==> src/rtl/classify_layer_seq.sv <==
// Time-multiplexed classification layer: one shared MAC walks every output class,
// then reports saturated (optionally ReLU-clamped) scores and the argmax index.
module classify_layer_seq #(
    parameter int INPUT_BITLENGTH  = 12,
    parameter int OUTPUT_BITLENGTH = 8,
    parameter int IN_DIM           = 5,
    parameter int OUT_DIM          = 2,
    parameter int ACC_BITLENGTH    = 28,
    parameter int SHIFT            = 0,
    parameter int IDX_BITLENGTH    = 1
) (
    input  logic                                          clk,
    input  logic                                          rst,
    input  logic                                          start,
    input  logic                                          relu_en,
    input  logic [IN_DIM*INPUT_BITLENGTH-1:0]             InputHV,
    input  logic [IN_DIM*OUT_DIM*INPUT_BITLENGTH-1:0]     C_WeightI,
    input  logic [OUT_DIM*INPUT_BITLENGTH-1:0]            C_BiasI,
    output logic                                          busy,
    output logic                                          done,
    output logic [OUT_DIM*OUTPUT_BITLENGTH-1:0]           Output,
    output logic [IDX_BITLENGTH-1:0]                      ClassIdx
);

    localparam int IB  = INPUT_BITLENGTH;
    localparam int OB  = OUTPUT_BITLENGTH;
    localparam int AW  = ACC_BITLENGTH;
    localparam int PW  = 2 * INPUT_BITLENGTH;
    localparam int I_W = (IN_DIM > 1) ? $clog2(IN_DIM) : 1;
    localparam logic [I_W-1:0]           I_LAST = I_W'(IN_DIM - 1);
    localparam logic [IDX_BITLENGTH-1:0] J_LAST = IDX_BITLENGTH'(OUT_DIM - 1);

    typedef enum logic [2:0] {
        IDLE  = 3'd0,
        LOAD  = 3'd1,
        MAC   = 3'd2,
        WRITE = 3'd3,
        DONE  = 3'd4
    } state_t;

    // Clamp an accumulator-width value into the signed output range.
    function automatic logic signed [OB-1:0] saturate(input logic signed [AW-1:0] v);
        logic signed [AW-1:0] hi;
        logic signed [AW-1:0] lo;
        hi = {{(AW-OB+1){1'b0}}, {(OB-1){1'b1}}};
        lo = ~hi;
        if (v > hi) begin
            return hi[OB-1:0];
        end else if (v < lo) begin
            return lo[OB-1:0];
        end else begin
            return v[OB-1:0];
        end
    endfunction

    state_t                            state_r;
    state_t                            next_s;
    logic [IN_DIM*IB-1:0]              in_r;
    logic [IN_DIM*OUT_DIM*IB-1:0]      w_r;
    logic [OUT_DIM*IB-1:0]             b_r;
    logic                              relu_r;
    logic [I_W-1:0]                    i_r;
    logic [IDX_BITLENGTH-1:0]          j_r;
    logic signed [AW-1:0]              acc_r;
    logic [OUT_DIM*OB-1:0]             res_r;
    logic signed [OB-1:0]              max_r;
    logic [IDX_BITLENGTH-1:0]          arg_r;
    logic [OUT_DIM*OB-1:0]             output_r;
    logic [IDX_BITLENGTH-1:0]          class_idx_r;
    logic                              busy_r;
    logic                              done_r;

    logic signed [IB-1:0]              in_el_s;
    logic signed [IB-1:0]              w_el_s;
    logic signed [IB-1:0]              b_el_s;
    logic signed [PW-1:0]              prod_s;
    logic signed [AW-1:0]              shift_s;
    logic signed [AW-1:0]              relu_s;
    logic signed [OB-1:0]              sat_s;

    assign busy     = busy_r;
    assign done     = done_r;
    assign Output   = output_r;
    assign ClassIdx = class_idx_r;

    // State register.
    always_ff @(posedge clk or posedge rst) begin
        if (rst) begin
            state_r <= IDLE;
        end else begin
            state_r <= next_s;
        end
    end

    // Next-state decode.
    always_comb begin
        next_s = state_r;
        case (state_r)
            IDLE: begin
                if (start) begin
                    next_s = LOAD;
                end else begin
                    next_s = IDLE;
                end
            end
            LOAD: next_s = MAC;
            MAC: begin
                if (i_r == I_LAST) begin
                    next_s = WRITE;
                end else begin
                    next_s = MAC;
                end
            end
            WRITE: begin
                if (j_r == J_LAST) begin
                    next_s = DONE;
                end else begin
                    next_s = LOAD;
                end
            end
            DONE:    next_s = IDLE;
            default: next_s = IDLE;
        endcase
    end

    // Operand selection, product, shift, ReLU clamp and saturation.
    always_comb begin
        in_el_s = in_r[int'(i_r)*IB +: IB];
        w_el_s  = w_r[(int'(i_r)*OUT_DIM + int'(j_r))*IB +: IB];
        b_el_s  = b_r[int'(j_r)*IB +: IB];
        prod_s  = PW'(in_el_s) * PW'(w_el_s);
        shift_s = acc_r >>> SHIFT;
        if (relu_r && shift_s[AW-1]) begin
            relu_s = '0;
        end else begin
            relu_s = shift_s;
        end
        sat_s = saturate(relu_s);
    end

    // Operand latch, accumulator, result buffer, running argmax and outputs.
    always_ff @(posedge clk or posedge rst) begin
        if (rst) begin
            in_r        <= '0;
            w_r         <= '0;
            b_r         <= '0;
            relu_r      <= 1'b0;
            i_r         <= '0;
            j_r         <= '0;
            acc_r       <= '0;
            res_r       <= '0;
            max_r       <= '0;
            arg_r       <= '0;
            output_r    <= '0;
            class_idx_r <= '0;
            busy_r      <= 1'b0;
            done_r      <= 1'b0;
        end else begin
            // busy trails the state by one edge so it drops together with done
            busy_r <= (state_r != IDLE);
            done_r <= (state_r == DONE);
            case (state_r)
                IDLE: begin
                    if (start) begin
                        in_r   <= InputHV;
                        w_r    <= C_WeightI;
                        b_r    <= C_BiasI;
                        relu_r <= relu_en;
                        j_r    <= '0;
                    end
                end
                LOAD: begin
                    acc_r <= AW'(b_el_s);
                    i_r   <= '0;
                end
                MAC: begin
                    acc_r <= acc_r + AW'(prod_s);
                    i_r   <= i_r + I_W'(1);
                end
                WRITE: begin
                    res_r[int'(j_r)*OB +: OB] <= sat_s;
                    if ((j_r == '0) || (sat_s > max_r)) begin
                        max_r <= sat_s;
                        arg_r <= j_r;
                    end
                    if (j_r != J_LAST) begin
                        j_r <= j_r + IDX_BITLENGTH'(1);
                    end
                end
                DONE: begin
                    output_r    <= res_r;
                    class_idx_r <= arg_r;
                end
                default: begin
                    busy_r <= 1'b0;
                end
            endcase
        end
    end

endmodule

==> config.mk <==
export PLATFORM = asap7
export DESIGN_NAME = classify_layer_seq
export DESIGN_NICKNAME = d
export VERILOG_FILES = /design/src/rtl/classify_layer_seq.sv
export SDC_FILE = /design/constraint.sdc
export NUM_CORES = 1
export LEC_CHECK = 0
export BUFFER_PORTS_ARGS = -buffer_cell BUFx2_ASAP7_75t_R
export CORE_AREA = 1 1 23.6 23.8
export CORNER = BC
export CTS_BUF_LIST = BUFx16f_ASAP7_75t_R
export DETAILED_ROUTE_END_ITERATION = 8
export DIE_AREA = 0 0 24.6 24.8
export PLACE_DENSITY = 0.79
export SLEW_MARGIN = 15
export SYNTH_ARGS = -nofsm -noshare
export SYNTH_HDL_FRONTEND = slang
export SYNTH_SLANG_ARGS = --single-unit
==> constraint.sdc <==
# times in ps, capacitances in fF
create_clock -name clk -period 1170 [get_ports clk]
set_clock_uncertainty 5 [all_clocks]
set_input_delay 117 -clock clk [delete_from_list [all_inputs] [get_ports clk]]
set_output_delay 117 -clock clk [all_outputs]
set_load 1 [all_outputs]
## Word level (Yosys, flattened, before mapping)

Index checks and enable logic that the tools add are counted.

- Logic and storage cells: 63
- Output and inout bits: 19
- Bits of input ports: 208
- Register bits: 284

- Add/subtract/negate cells: 5
- Magnitude comparators: 3
- Multiply operators: 4
- Mux-type cells: 14
- Reduce and logical (&&, ||, !) cells: 10
- Shift-type cells: 5
- Eq/ne operators: 6
- Bitwise logic cells: 1

Operators by type and width:

| kind | count |
|---|---|
| variable part select 120 x 10 -> 12 bit | 1 |
| variable part select 60 x 8 -> 12 bit | 1 |
| one-hot mux 28 bit (2 select lines) | 1 |
| negation 4 -> 33 bit | 1 |
| variable shift 8 x 33 -> 16 bit, first input constant | 1 |
| variable part select 8 x 33 -> 16 bit | 1 |
| adder 28 x 24 -> 28 bit | 1 |
| > comparator 28 x 8 -> 1 bit, second input constant | 1 |
| < comparator 28 x 8 -> 1 bit, second input constant | 1 |
| 2-to-1 mux 28 bit | 1 |
| multiplier 12 x 12 -> 24 bit | 1 |
| variable part select 24 x 6 -> 12 bit | 1 |
| bitwise mux 16 bit | 1 |
| 2-to-1 mux 8 bit | 2 |
| one-hot mux 3 bit (4 select lines) | 1 |
| > comparator 8 bit | 1 |
| multiplier 5 x 2 -> 7 bit, second input constant | 1 |
| equality test 3 x 2 -> 1 bit, second input constant | 2 |
| equality test 3 bit, second input constant | 2 |
| one-hot mux 3 bit (2 select lines) | 1 |
| AND reduction 2 bit | 3 |
| adder 4 x 1 -> 5 bit | 1 |
| multiplier 3 x 2 -> 5 bit, second input constant | 1 |
| 2-to-1 mux 1 bit | 5 |
| 14 further kinds | 15 |

## Logic depth before layout (Yosys ltp)

Gate-level depths: netlist of the first run.

- Depth in word-level cells: 8
- Depth in mapped cells: 32
- Mapped depth without buffers: 27

## Least setup slack after synthesis of the first run

Ideal clock, no wire load.

- Path type: register to register
- Start point: register j_r
- End point: register acc_r[27]
- Arrival time: 853.9 ps
- Clock period less this slack: 873.7 ps
- Stages on the path, launching flop included: 30
- Slack: 296.3 ps
- Data required time: 1,150.2 ps
- Setup time: 14.8 ps
- Buffers on the path: 6
- Cells stage by stage: DFFASRHQNx1 -> BUFx3 -> BUFx6f -> BUFx4f -> BUFx2 -> BUFx3 -> NAND2x1 -> OA211x2 -> OR3x1 -> AO33x2 -> BUFx2 -> MAJx2 -> NAND2x1 -> INVx1 -> FAx1 -> FAx1 -> FAx1 -> INVx1 -> FAx1 -> XNOR2x2 -> XOR2x2 -> NAND2x1 -> OA21x2 -> INVx1 -> AO21x1 -> AND2x2 -> OA21x2 -> AO221x1 -> NAND3x1 -> AND3x1

- Cells in the longest elaborated chain, start to end: 6
- Elaborated cells on any way between the ends: 8
- Classes of those cells: add/sub (2); mul (3); shift (2); mux (1)

Ends and longest elaborated chain:

| what | RTL line | text |
|---|---|---|
| from (decl) | 63 | `logic [IDX_BITLENGTH-1:0] j_r;` |
| from (signal assigned) | 187 | `j_r <= j_r + IDX_BITLENGTH'(1);` |
| adder 4 x 1 -> 5 bit | 129 | `w_el_s = w_r[(int'(i_r)*OUT_DIM + int'(j_r))*IB +: IB];` |
| multiplier 5 x 2 -> 7 bit | 129 |  |
| variable part select 120 x 10 -> 12 bit | 129 |  |
| multiplier 12 x 12 -> 24 bit | 131 | `prod_s = PW'(in_el_s) * PW'(w_el_s);` |
| adder 28 x 24 -> 28 bit | 177 | `acc_r <= acc_r + AW'(prod_s);` |
| one-hot mux 28 bit (2 select lines) * | 162 | `case (state_r)` |
| to (signal assigned) | 173 | `acc_r <= AW'(b_el_s);` |
| to (signal assigned) | 177 |  |
| to (decl) | 64 | `logic signed [AW-1:0] acc_r;` |

Every way passes the cells marked *; elsewhere a longest branch is shown, timed or not.
A chain may end at the register's enable or synchronous reset.

## Worst setup path after layout of the first run

Ends and elaborated chain as after synthesis.

==> results.sh, run 1 <==
export IMPL_grt_pass1_vias=19314
export IMPL_global_route_wire_length_before_repair_um=9910
export IMPL_clockBufferDepth=3
export IMPL_seqCellArea_um2=108
export IMPL_fillers=2616
export IMPL_startpoint="j_r$_DFFE_PP0P_"
export IMPL_reg2reg_slack_ps=156
export IMPL_hp_class="register to register"
export IMPL_antenna_diode_count=0
export IMPL_ant_nets=0
export IMPL_clkLatencyLatePin_ps=62
export IMPL_drc=0
export IMPL_timing_critical_path_fanout_max=41
export IMPL_detail_route_iter0_violations=620
export IMPL_multi_input_comb_area_um2=176
export IMPL_final_max_slew_violation_count=0
export IMPL_die_area_um2=610
export IMPL_post_synth_top_count_cell="NAND2x1_ASAP7_75t_R"
export IMPL_synth_area_per_cell_um2=0.135
export IMPL_cap_viol_max_count=0
export IMPL_ioPinCount=227
export IMPL_post_synthesis_instance_total=2287
export IMPL_unrepaired_setup_endpoints_after_global_routing="no"
export IMPL_count_of_cell_types_in_the_netlist=43
export IMPL_grt_max_degree=123
export IMPL_place_detailed_hpwl_um=4900
export IMPL_reg2regPathDepth=25
export IMPL_gr_usage_m2_pct=29.5
export IMPL_status="complete, no violations"
export IMPL_cts_buffers_inserted=16
export IMPL_gr_usage_m3_pct=25.8
export IMPL_timing_final_hold_violations=0
export IMPL_final_core_utilization_pct=66.3
export IMPL_worstPathArrival_ps=1053
export IMPL_avgRoutedWirePerCell_um=2.17
export IMPL_drive_gt1_share_pct=36.8
export IMPL_overall_die_height_um=24.8
export IMPL_timing_rr_start="j_r$_DFFE_PP0P_"
export IMPL_postRouteWirelength_um=6230
export IMPL_slew_at_the_pin_closest_to_its_max_slew_limit_ps=262
export IMPL_viasPerCell=7.31
export IMPL_synth_top_area_share_pct=34.9
export IMPL_min_to="Output[7]$_DFFE_PP0P_"
export IMPL_cts_root_buffer_cell="BUFx16f_ASAP7_75t_R"
export IMPL_finish_net_count=3041
export IMPL_register_bit_total_from_synthesis=284
export IMPL_tritoncts="done"
export IMPL_synth_top_cells_by_area="DFFASRHQNx1_ASAP7_75t_R (35%), NAND2x1_ASAP7_75t_R (12%), OA21x2_ASAP7_75t_R (9.5%)"
export IMPL_dieWidth_um=24.6
export IMPL_globalRoute_busiestLayer="M2"
export IMPL_yosys_most_used_dff="DFFASRHQNx1_ASAP7_75t_R"
export IMPL_synth_top_area_cell="DFFASRHQNx1_ASAP7_75t_R"
export IMPL_yosysWarningCount=1
export IMPL_post_route_period_util_pct=86.7
export IMPL_initial_core_util_pct=60.2
export IMPL_worst_slew_margin_pct=18.2
export IMPL_critPathRequiredTime_ps=1209
export IMPL_fmaxAchievable_ghz=0.986
export IMPL_timing_worst_setup_path_type="register to register"
export IMPL_finalSetupTns_ps=0
export IMPL_setup_viol=0
export IMPL_postCtsSetupBuffers=0
export IMPL_syn_to_final_growth_pct=10.2
export IMPL_yosysSeqAreaShare_pct=34.9
export IMPL_critPathLaunchType="register"
export IMPL_design_core_area_um2=512
export IMPL_final_period_minus_worst_setup_slack_ps=1014
export IMPL_yosys_top_cells_count="NAND2x1_ASAP7_75t_R (419), INVx1_ASAP7_75t_R (300), OA21x2_ASAP7_75t_R (288), DFFASRHQNx1_ASAP7_75t_R (284), AND2x2_ASAP7_75t_R (160)"
export IMPL_gp_congestion=0.605
export IMPL_numClockSinks=284
export IMPL_hp_start="res_r[7]$_DFFE_PP0P_"
export IMPL_pre_antenna_drt_iters=4
export IMPL_post_synth_instance_area_um2=308
export IMPL_h_tree_depth_reported_by_cts=1
export IMPL_cp_end_kind="register"
export IMPL_io_buffers=226
export IMPL_grt_ovfl_total=0
export IMPL_r2r_end="acc_r[27]$_DFFE_PP0P_"
export IMPL_asyncSetResetFlopFracSynth_pct=100
export IMPL_placement_rows=84
export IMPL_post_cts_hold_buffer_count=0
export IMPL_grt_m4_usage_pct=2.53
export IMPL_worstHoldPathCells=2
export IMPL_route_vias_total=20963
export IMPL_cts_clk_slew_worst_paths_ps=16
export IMPL_cts_resized=0
export IMPL_gr_usage_all_layers_pct=12.3
-- cell type report --
type / instances / share of cell area (%)
Tie cell: 284 / 3.66
Inverter: 302 / 3.91
Timing Repair Buffer: 238 / 5.30
Clock inverter: 11 / 0.468
Tap cell: 168 / 1.44
Multi-Input combinational cell: 1564 / 52.0
Sequential cell: 284 / 31.7
Clock buffer: 16 / 1.51
-- logic make-up after synthesis --
logic type | synth area share [%]
flip-flops | 34.9
AND/OR/NAND/NOR | 21.3
buffers and inverters | 7.80
XOR/XNOR | 6.79
AO/OA/AOI/OAI | 18.3
adder cells (fa/ha/maj) | 10.8
other | 0.0142
-- layout by cell type, fill, tap and decap left out, types with 11 or more instances in the layout --
master and count:
AND2x2_ASAP7_75t_R 160, AND3x1_ASAP7_75t_R 20, AND4x1_ASAP7_75t_R 11, AO21x1_ASAP7_75t_R 64, AO33x2_ASAP7_75t_R 14, AOI21x1_ASAP7_75t_R 24, BUFx16f_ASAP7_75t_R 17, BUFx2_ASAP7_75t_R 226
DFFASRHQNx1_ASAP7_75t_R 284, FAx1_ASAP7_75t_R 143, INVx1_ASAP7_75t_R 301, MAJx2_ASAP7_75t_R 31, NAND2x1_ASAP7_75t_R 419, NOR2x1_ASAP7_75t_R 34, OA211x2_ASAP7_75t_R 69, OA21x2_ASAP7_75t_R 288
OAI21x1_ASAP7_75t_R 30, OR2x2_ASAP7_75t_R 30, OR3x1_ASAP7_75t_R 39, OR4x1_ASAP7_75t_R 12, TIEHIx1_ASAP7_75t_R 284, XNOR2x2_ASAP7_75t_R 84, XOR2x2_ASAP7_75t_R 42
-- worst max-delay path, stage by stage, from the launching register on --
cell and delay, ps:
DFFASRHQNx1_ASAP7_75t_R 112, INVx3_ASAP7_75t_R 74, NAND2x1_ASAP7_75t_R 30, AO33x2_ASAP7_75t_R 26, OAI21x1_ASAP7_75t_R 10, NAND2x1_ASAP7_75t_R 48, XOR2x2_ASAP7_75t_R 41, XOR2x2_ASAP7_75t_R 25
NAND2x1_ASAP7_75t_R 25, INVx1_ASAP7_75t_R 24, FAx1_ASAP7_75t_R 144, FAx1_ASAP7_75t_R 91, FAx1_ASAP7_75t_R 46, INVx1_ASAP7_75t_R 16, FAx1_ASAP7_75t_R 53, XNOR2x2_ASAP7_75t_R 34
XOR2x2_ASAP7_75t_R 28, NAND2x1_ASAP7_75t_R 14, NOR2x1_ASAP7_75t_R 17, NAND2x1_ASAP7_75t_R 11, OR4x1_ASAP7_75t_R 29, AOI21x1_ASAP7_75t_R 10, AO21x1_ASAP7_75t_R 12, AO221x1_ASAP7_75t_R 22
OR3x1_ASAP7_75t_R 14, AND3x1_ASAP7_75t_R 17
-- flip-flops by register name (all words and copies together) (netlist names) --
name and flops:
arg_r 1, b_r 24, state_r 3, max_r 8, w_r 120, i_r 3, in_r 60, j_r 1
Output 16, res_r 16, busy 1, ClassIdx 1, relu_r 1, done 1, acc_r 28
-- metrics by stage --
stage | setup WS, ps | hold WS (ps) | area (um2) | std cells
2_1_floorplan | 296 | 36.3 | 321 | 2570
3_3_place_gp | 180 | 39.7 | 332 | 2839
3_5_place_dp | 157 | 40.2 | 332 | 2839
4_1_cts | 156 | 37.9 | 339 | 2866
5_1_grt | 118 | 41.4 | 339 | 2867
6_report | 156 | 40.0 | 339 | 2867
-- worst max-delay path by stage --
stage	endpoint	slack, ps	depth (start not counted)
after floorplan	acc_r[27]$_DFFE_PP0P_	296	29
after global placement	acc_r[27]$_DFFE_PP0P_	180	25
after global routing	acc_r[27]$_DFFE_PP0P_	118	25
after detailed placement	acc_r[27]$_DFFE_PP0P_	157	25
final	acc_r[27]$_DFFE_PP0P_	156	25
after CTS	acc_r[27]$_DFFE_PP0P_	156	25
-- metal layers --
metal | wire, um | share of wire [%]
M4 | 723 | 12
M6 | 0 | 0
M7 | 0 | 0
M3 | 3180 | 51
M5 | 189 | 3.0
M2 | 2140 | 34
Power of run 1 is left out: the tool's default activity adds up to more than one toggle a clock period on the data nets, which glitch-free logic cannot reach.
==> run 2: changes to the inputs <==
Settings changed: ABC_AREA set to 1, CORE_AREA 1 1 23.6 23.8 to 1 1 23.8 24, DIE_AREA 0 0 24.6 24.8 to 0 0 24.8 25.
==> results.sh, run 2 <==
export IMPL_grt_ovfl_total=0
export IMPL_post_synth_instance_area_um2=314
export IMPL_post_cts_hold_buffer_count=0
export IMPL_h_tree_depth_reported_by_cts=1
export IMPL_drive_gt1_share_pct=22.3
export IMPL_critPathRequiredTime_ps=1207
export IMPL_m3_length_um=3280
export IMPL_synth_top_area_cell="DFFASRHQNx1_ASAP7_75t_R"
export IMPL_drc=0
export IMPL_synth_area_per_cell_um2=0.131
export IMPL_reg2regPathDepth=25
export IMPL_worstHoldPathCells=1
export IMPL_asyncSetResetFlopFracSynth_pct=100
export IMPL_initial_core_util_pct=60.8
export IMPL_numClockSinks=284
export IMPL_timing_critical_path_fanout_max=22
export IMPL_synth_top_cells_by_area="DFFASRHQNx1_ASAP7_75t_R (34%), AO21x1_ASAP7_75t_R (10%), FAx1_ASAP7_75t_R (9.3%)"
export IMPL_pre_antenna_drt_iters=4
export IMPL_cts_root_buffer_cell="BUFx16f_ASAP7_75t_R"
export IMPL_clockBufferDepth=3
export IMPL_die_area_um2=620
export IMPL_worst_slew_margin_pct=16.2
export IMPL_regs_by_ff_count="w_r x120, in_r x60, acc_r x28"
export IMPL_grt_pass1_vias=20216
export IMPL_viasPerCell=7.15
export IMPL_register_bit_total_from_synthesis=284
export IMPL_clkLatencyLatePin_ps=64
export IMPL_placement_rows=84
export IMPL_avgRoutedWirePerCell_um=2.15
export IMPL_final_period_minus_worst_setup_slack_ps=965
export IMPL_status="complete, no violations"
export IMPL_overall_die_height_um=25
export IMPL_postRouteWirelength_um=6430
export IMPL_slew_at_the_pin_closest_to_its_max_slew_limit_ps=268
export IMPL_grt_max_degree=131
export IMPL_detail_route_iter0_violations=704
export IMPL_antenna_diode_count=0
export IMPL_yosysWarningCount=1
export IMPL_timing_final_hold_violations=0
export IMPL_io_buffers=226
export IMPL_holdWs_ps=33.8
export IMPL_critPathLaunchType="register"
export IMPL_syn_to_final_growth_pct=10.3
export IMPL_reg2reg_slack_ps=205
export IMPL_dieWidth_um=24.8
export IMPL_finalSetupTns_ps=0
export IMPL_hp_class="register to register"
export IMPL_place_detailed_hpwl_um=5140
export IMPL_tritoncts="done"
export IMPL_yosys_most_used_dff="DFFASRHQNx1_ASAP7_75t_R"
export IMPL_final_max_slew_violation_count=0
export IMPL_count_of_cell_types_in_the_netlist=44
export IMPL_unrepaired_setup_endpoints_after_global_routing="no"
export IMPL_global_route_wire_length_before_repair_um=10300
export IMPL_fmaxAchievable_ghz=1.04
export IMPL_timing_worst_setup_path_type="register to register"
export IMPL_yosysSeqAreaShare_pct=34.3
export IMPL_route_vias_total=21394
export IMPL_ant_nets=0
export IMPL_post_route_period_util_pct=82.5
export IMPL_wirelength_m2_um=2160
export IMPL_cts_resized=0
export IMPL_cts_buffers_inserted=16
export IMPL_worstPathArrival_ps=1002
export IMPL_setup_viol=0
export IMPL_postCtsSetupBuffers=0
export IMPL_cts_clk_slew_worst_paths_ps=17
export IMPL_cp_end_kind="register"
export IMPL_finish_net_count=3165
export IMPL_ioPinCount=227
export IMPL_post_synthesis_instance_total=2395
export IMPL_gr_usage_all_layers_pct=12.7
export IMPL_cap_viol_max_count=0
export IMPL_gp_congestion=0.608
export IMPL_mostFrequentLayoutCells="AO21x1_ASAP7_75t_R (360), NOR2x1_ASAP7_75t_R (333), INVx1_ASAP7_75t_R (326)"
export IMPL_top_register="w_r"
export IMPL_m4_wirelength_um=755
export IMPL_design_core_area_um2=516
export IMPL_layout_cells_most_common="AO21x1_ASAP7_75t_R"
export IMPL_yosys_top_cells_count="AO21x1_ASAP7_75t_R (360), NOR2x1_ASAP7_75t_R (333), INVx1_ASAP7_75t_R (325), DFFASRHQNx1_ASAP7_75t_R (284), AND2x2_ASAP7_75t_R (190)"
export IMPL_final_core_utilization_pct=67.1
export IMPL_largest_reg_flops=120
export IMPL_post_synth_top_count_cell="AO21x1_ASAP7_75t_R"
export IMPL_synth_top_area_share_pct=34.3
[run 2: cell count changes after synthesis, moves of 27 or more]
cell | before | now
NAND2x1_ASAP7_75t_R | 419 | 157
XNOR2x2_ASAP7_75t_R | 84 | 11
AOI21x1_ASAP7_75t_R | 24 | 83
XOR2x2_ASAP7_75t_R | 42 | 88
AO21x1_ASAP7_75t_R | 64 | 360
OAI21x1_ASAP7_75t_R | 30 | 79
MAJx2_ASAP7_75t_R | 31 | 4
OA21x2_ASAP7_75t_R | 288 | 30
NOR2x1_ASAP7_75t_R | 34 | 333
OR3x1_ASAP7_75t_R | 40 | 1
OA211x2_ASAP7_75t_R | 69 | 5
AND2x2_ASAP7_75t_R | 160 | 190
[run 2: final timing paths]
kind                                    endpoint            startpoint
min in group asynchronous    b_r[22]$_DFFE_PP0P_                   rst
max                        acc_r[27]$_DFFE_PP0P_    i_r[0]$_DFFE_PP0P_
min                         max_r[3]$_DFFE_PP0P_  max_r[3]$_DFFE_PP0P_
max in group asynchronous   in_r[55]$_DFFE_PP0P_                   rst
min reg2reg                 max_r[3]$_DFFE_PP0P_  max_r[3]$_DFFE_PP0P_
max reg2reg                acc_r[27]$_DFFE_PP0P_    i_r[0]$_DFFE_PP0P_
[run 2: layer usage]
metal	global-route usage [%]	vias to the layer above
M7	0	-
M6	0	0
M5	2.55	2
M4	2.75	167
M3	26.8	1470
M2	29.9	11916
M1	-	7839
[run 2: cells by family after synthesis]
family,count (synthesis),synth area share (%)
simple gates,780,22.6
compound gates,632,20.8
buf+inv,451,7.68
flops,284,34.3
fa+ha+maj,147,9.47
xor+xnor,100,5.12
other cells,1,0.0139
[run 2: final cells by class]
| cell class | instances | area [um2] |
|---|---|---|
| clock inverter | 11 | 0.729 |
| sequential | 284 | 108 |
| tap | 168 | 4.90 |
| tie | 284 | 12.4 |
| inverter | 335 | 14.9 |
| fill | 2644 | 170 |
| multi-input combinational | 1659 | 182 |
| timing repair buffer | 234 | 17.8 |
| clock buffer | 17 | 5.45 |
[run 2: stage by stage]
| step | setup WS (ps) | cell area [um2] | cells |
|---|---|---|---|
| CTS | 214 | 346 | 2991 |
| global route | 175 | 346 | 2992 |
| floorplan | 362 | 326 | 2678 |
| detailed placement | 217 | 339 | 2963 |
| global placement | 233 | 339 | 2963 |
| finish | 205 | 346 | 2992 |
[run 2: worst max-delay path, stage by stage, from the launching register on]
cell and delay (ps):
DFFASRHQNx1_ASAP7_75t_R 81, NAND2x2_ASAP7_75t_R 63, NOR2x2_ASAP7_75t_R 55, INVx2_ASAP7_75t_R 28, NOR2x1_ASAP7_75t_R 13, AOI21x1_ASAP7_75t_R 31
INVx2_ASAP7_75t_R 29, NAND2x1_ASAP7_75t_R 33, NOR2x1_ASAP7_75t_R 22, AO21x1_ASAP7_75t_R 22, FAx1_ASAP7_75t_R 165, FAx1_ASAP7_75t_R 86
FAx1_ASAP7_75t_R 50, INVx1_ASAP7_75t_R 18, FAx1_ASAP7_75t_R 47, XOR2x2_ASAP7_75t_R 32, AND3x1_ASAP7_75t_R 22, INVx1_ASAP7_75t_R 7
AND2x2_ASAP7_75t_R 20, AO21x1_ASAP7_75t_R 19, AO21x1_ASAP7_75t_R 24, NAND3x1_ASAP7_75t_R 18, NAND2x1_ASAP7_75t_R 10, NOR3x1_ASAP7_75t_R 11
OAI21x1_ASAP7_75t_R 9, AOI21x1_ASAP7_75t_R 12
Power of run 2 is left out for the same reason.
==> run 3: changes to the inputs <==
Clock period 1170 ps to 900 ps, I/O delays scaled along.
==> results.sh, run 3 (synthesis gave the netlist of run 2 again) <==
export IMPL_finish_net_count=3181
export IMPL_design_core_area_um2=516
export IMPL_placement_rows=84
export IMPL_numClockSinks=284
export IMPL_die_area_um2=620
export IMPL_avgRoutedWirePerCell_um=2.21
export IMPL_cts_clk_slew_worst_paths_ps=15
export IMPL_cp_end_kind="register"
export IMPL_timing_critical_path_fanout_max=17
export IMPL_wirelength_m2_um=2230
export IMPL_min_to="max_r[3]$_DFFE_PP0P_"
export IMPL_tritoncts="done"
export IMPL_route_vias_total=21622
export IMPL_clkLatencyLatePin_ps=61
export IMPL_slew_at_the_pin_closest_to_its_max_slew_limit_ps=255
export IMPL_placed_instance_area_um2=341
export IMPL_place_detailed_hpwl_um=5370
export IMPL_gr_usage_all_layers_pct=13.1
export IMPL_path_delay_family="adder cells"
export IMPL_m4_wirelength_um=784
export IMPL_hp_class="register to register"
export IMPL_layout_cells_most_common="AO21x1_ASAP7_75t_R"
export IMPL_worst_slew_margin_pct=20.4
export IMPL_status="complete, no violations"
export IMPL_critPathMaxStageDelay_ps=82
export IMPL_top_register="w_r"
export IMPL_clockBufferDepth=3
export IMPL_regs_by_ff_count="w_r x120, in_r x60, acc_r x28"
export IMPL_r2r_end="acc_r[27]$_DFFE_PP0P_"
export IMPL_ant_nets=0
export IMPL_initial_core_util_pct=60.8
export IMPL_largest_reg_flops=120
export IMPL_reg2regPathDepth=31
export IMPL_cp_buffers_inverters=6
export IMPL_reg2reg_slack_ps=82
export IMPL_critical_path_cell_with_the_highest_stage_delay="DFFASRHQNx1_ASAP7_75t_R"
export IMPL_worstHoldPathCells=1
export IMPL_holdWs_ps=33.7
export IMPL_viasPerCell=7.19
export IMPL_cts_resized=0
export IMPL_worstPathArrival_ps=855
export IMPL_ioPinCount=227
export IMPL_final_area_um2=347
export IMPL_gp_congestion=0.634
export IMPL_critPathRequiredTime_ps=937
export IMPL_timing_rr_start="i_r[0]$_DFFE_PP0P_"
export IMPL_io_buffers=226
export IMPL_cts_buffers_inserted=16
export IMPL_placement_setup_worst_slack_ps=5.46
export IMPL_syn_to_final_growth_pct=10.7
export IMPL_grt_ovfl_total=0
export IMPL_timing_final_hold_violations=0
export IMPL_antenna_diode_count=0
export IMPL_post_route_period_util_pct=90.9
export IMPL_overall_die_height_um=25
export IMPL_grt_max_degree=119
export IMPL_timing_worst_setup_path_type="register to register"
export IMPL_mostFrequentLayoutCells="AO21x1_ASAP7_75t_R (360), NOR2x1_ASAP7_75t_R (333), INVx1_ASAP7_75t_R (325)"
export IMPL_pre_antenna_drt_iters=4
export IMPL_fmaxAchievable_ghz=1.22
export IMPL_unrepaired_setup_endpoints_after_global_routing="no"
export IMPL_setup_viol=0
export IMPL_h_tree_depth_reported_by_cts=1
export IMPL_detail_route_iter0_violations=522
export IMPL_final_max_slew_violation_count=0
export IMPL_drc=0
export IMPL_dieWidth_um=24.8
export IMPL_cts_root_buffer_cell="BUFx16f_ASAP7_75t_R"
export IMPL_finalSetupTns_ps=0
export IMPL_drive_gt1_share_pct=22.8
export IMPL_postRouteWirelength_um=6630
export IMPL_hp_start="max_r[3]$_DFFE_PP0P_"
export IMPL_final_critical_path_setup_slack_ps=82.0
export IMPL_global_route_wire_length_before_repair_um=10600
export IMPL_multi_input_comb_area_um2=182
export IMPL_critPathLaunchType="register"
export IMPL_final_period_minus_worst_setup_slack_ps=818
export IMPL_fillers=2666
export IMPL_grt_pass1_vias=20308
export IMPL_seqCellArea_um2=108
export IMPL_m3_length_um=3440
export IMPL_cap_viol_max_count=0
==> run 3: how the worst max path moves through the flow <==
stage | startpoint | to | slack (ps) | cells past startpoint
2_1_floorplan | j_r$_DFFE_PP0P_ | acc_r[25]$_DFFE_PP0P_ | 92 | 30
3_3_place_gp | i_r[0]$_DFFE_PP0P_ | acc_r[26]$_DFFE_PP0P_ | 21 | 27
3_5_place_dp | i_r[0]$_DFFE_PP0P_ | acc_r[26]$_DFFE_PP0P_ | 5 | 26
4_1_cts | i_r[0]$_DFFE_PP0P_ | acc_r[26]$_DFFE_PP0P_ | 3 | 26
5_1_grt | i_r[0]$_DFFE_PP0P_ | acc_r[26]$_DFFE_PP0P_ | 55 | 31
6_report | i_r[0]$_DFFE_PP0P_ | acc_r[27]$_DFFE_PP0P_ | 82 | 31
==> run 3: cell type report <==
type                            instances  share of cell area [%]
Clock buffer                           17                    1.57
Clock inverter                         10                   0.340
Inverter                              335                    4.29
Multi-Input combinational cell       1659                    52.4
Sequential cell                       284                    31.0
Tap cell                              168                    1.41
Tie cell                              284                    3.58
Timing Repair Buffer                  250                    5.43
==> run 3: metal layers <==
metal,track usage (%),part of all wire [%]
M2,30.7,34
M3,28.0,52
M4,3.10,12
M5,2.03,2.8
M6,0,0
M7,0,0
==> run 3: per-stage QoR <==
stage,utilization [%],instances
after detailed placement,66.1,2978
after global placement,66.1,2978
after CTS,67.4,3005
after global routing,67.4,3007
final,67.4,3007
after floorplan,-,2678
==> run 3: repair_timing <==
action / CTS / global route
hold buffers: 0 / 0
setup buffers: 0 / 2
endpoints found under the setup margin: 0 / 7
Power of run 3 is left out for the same reason.
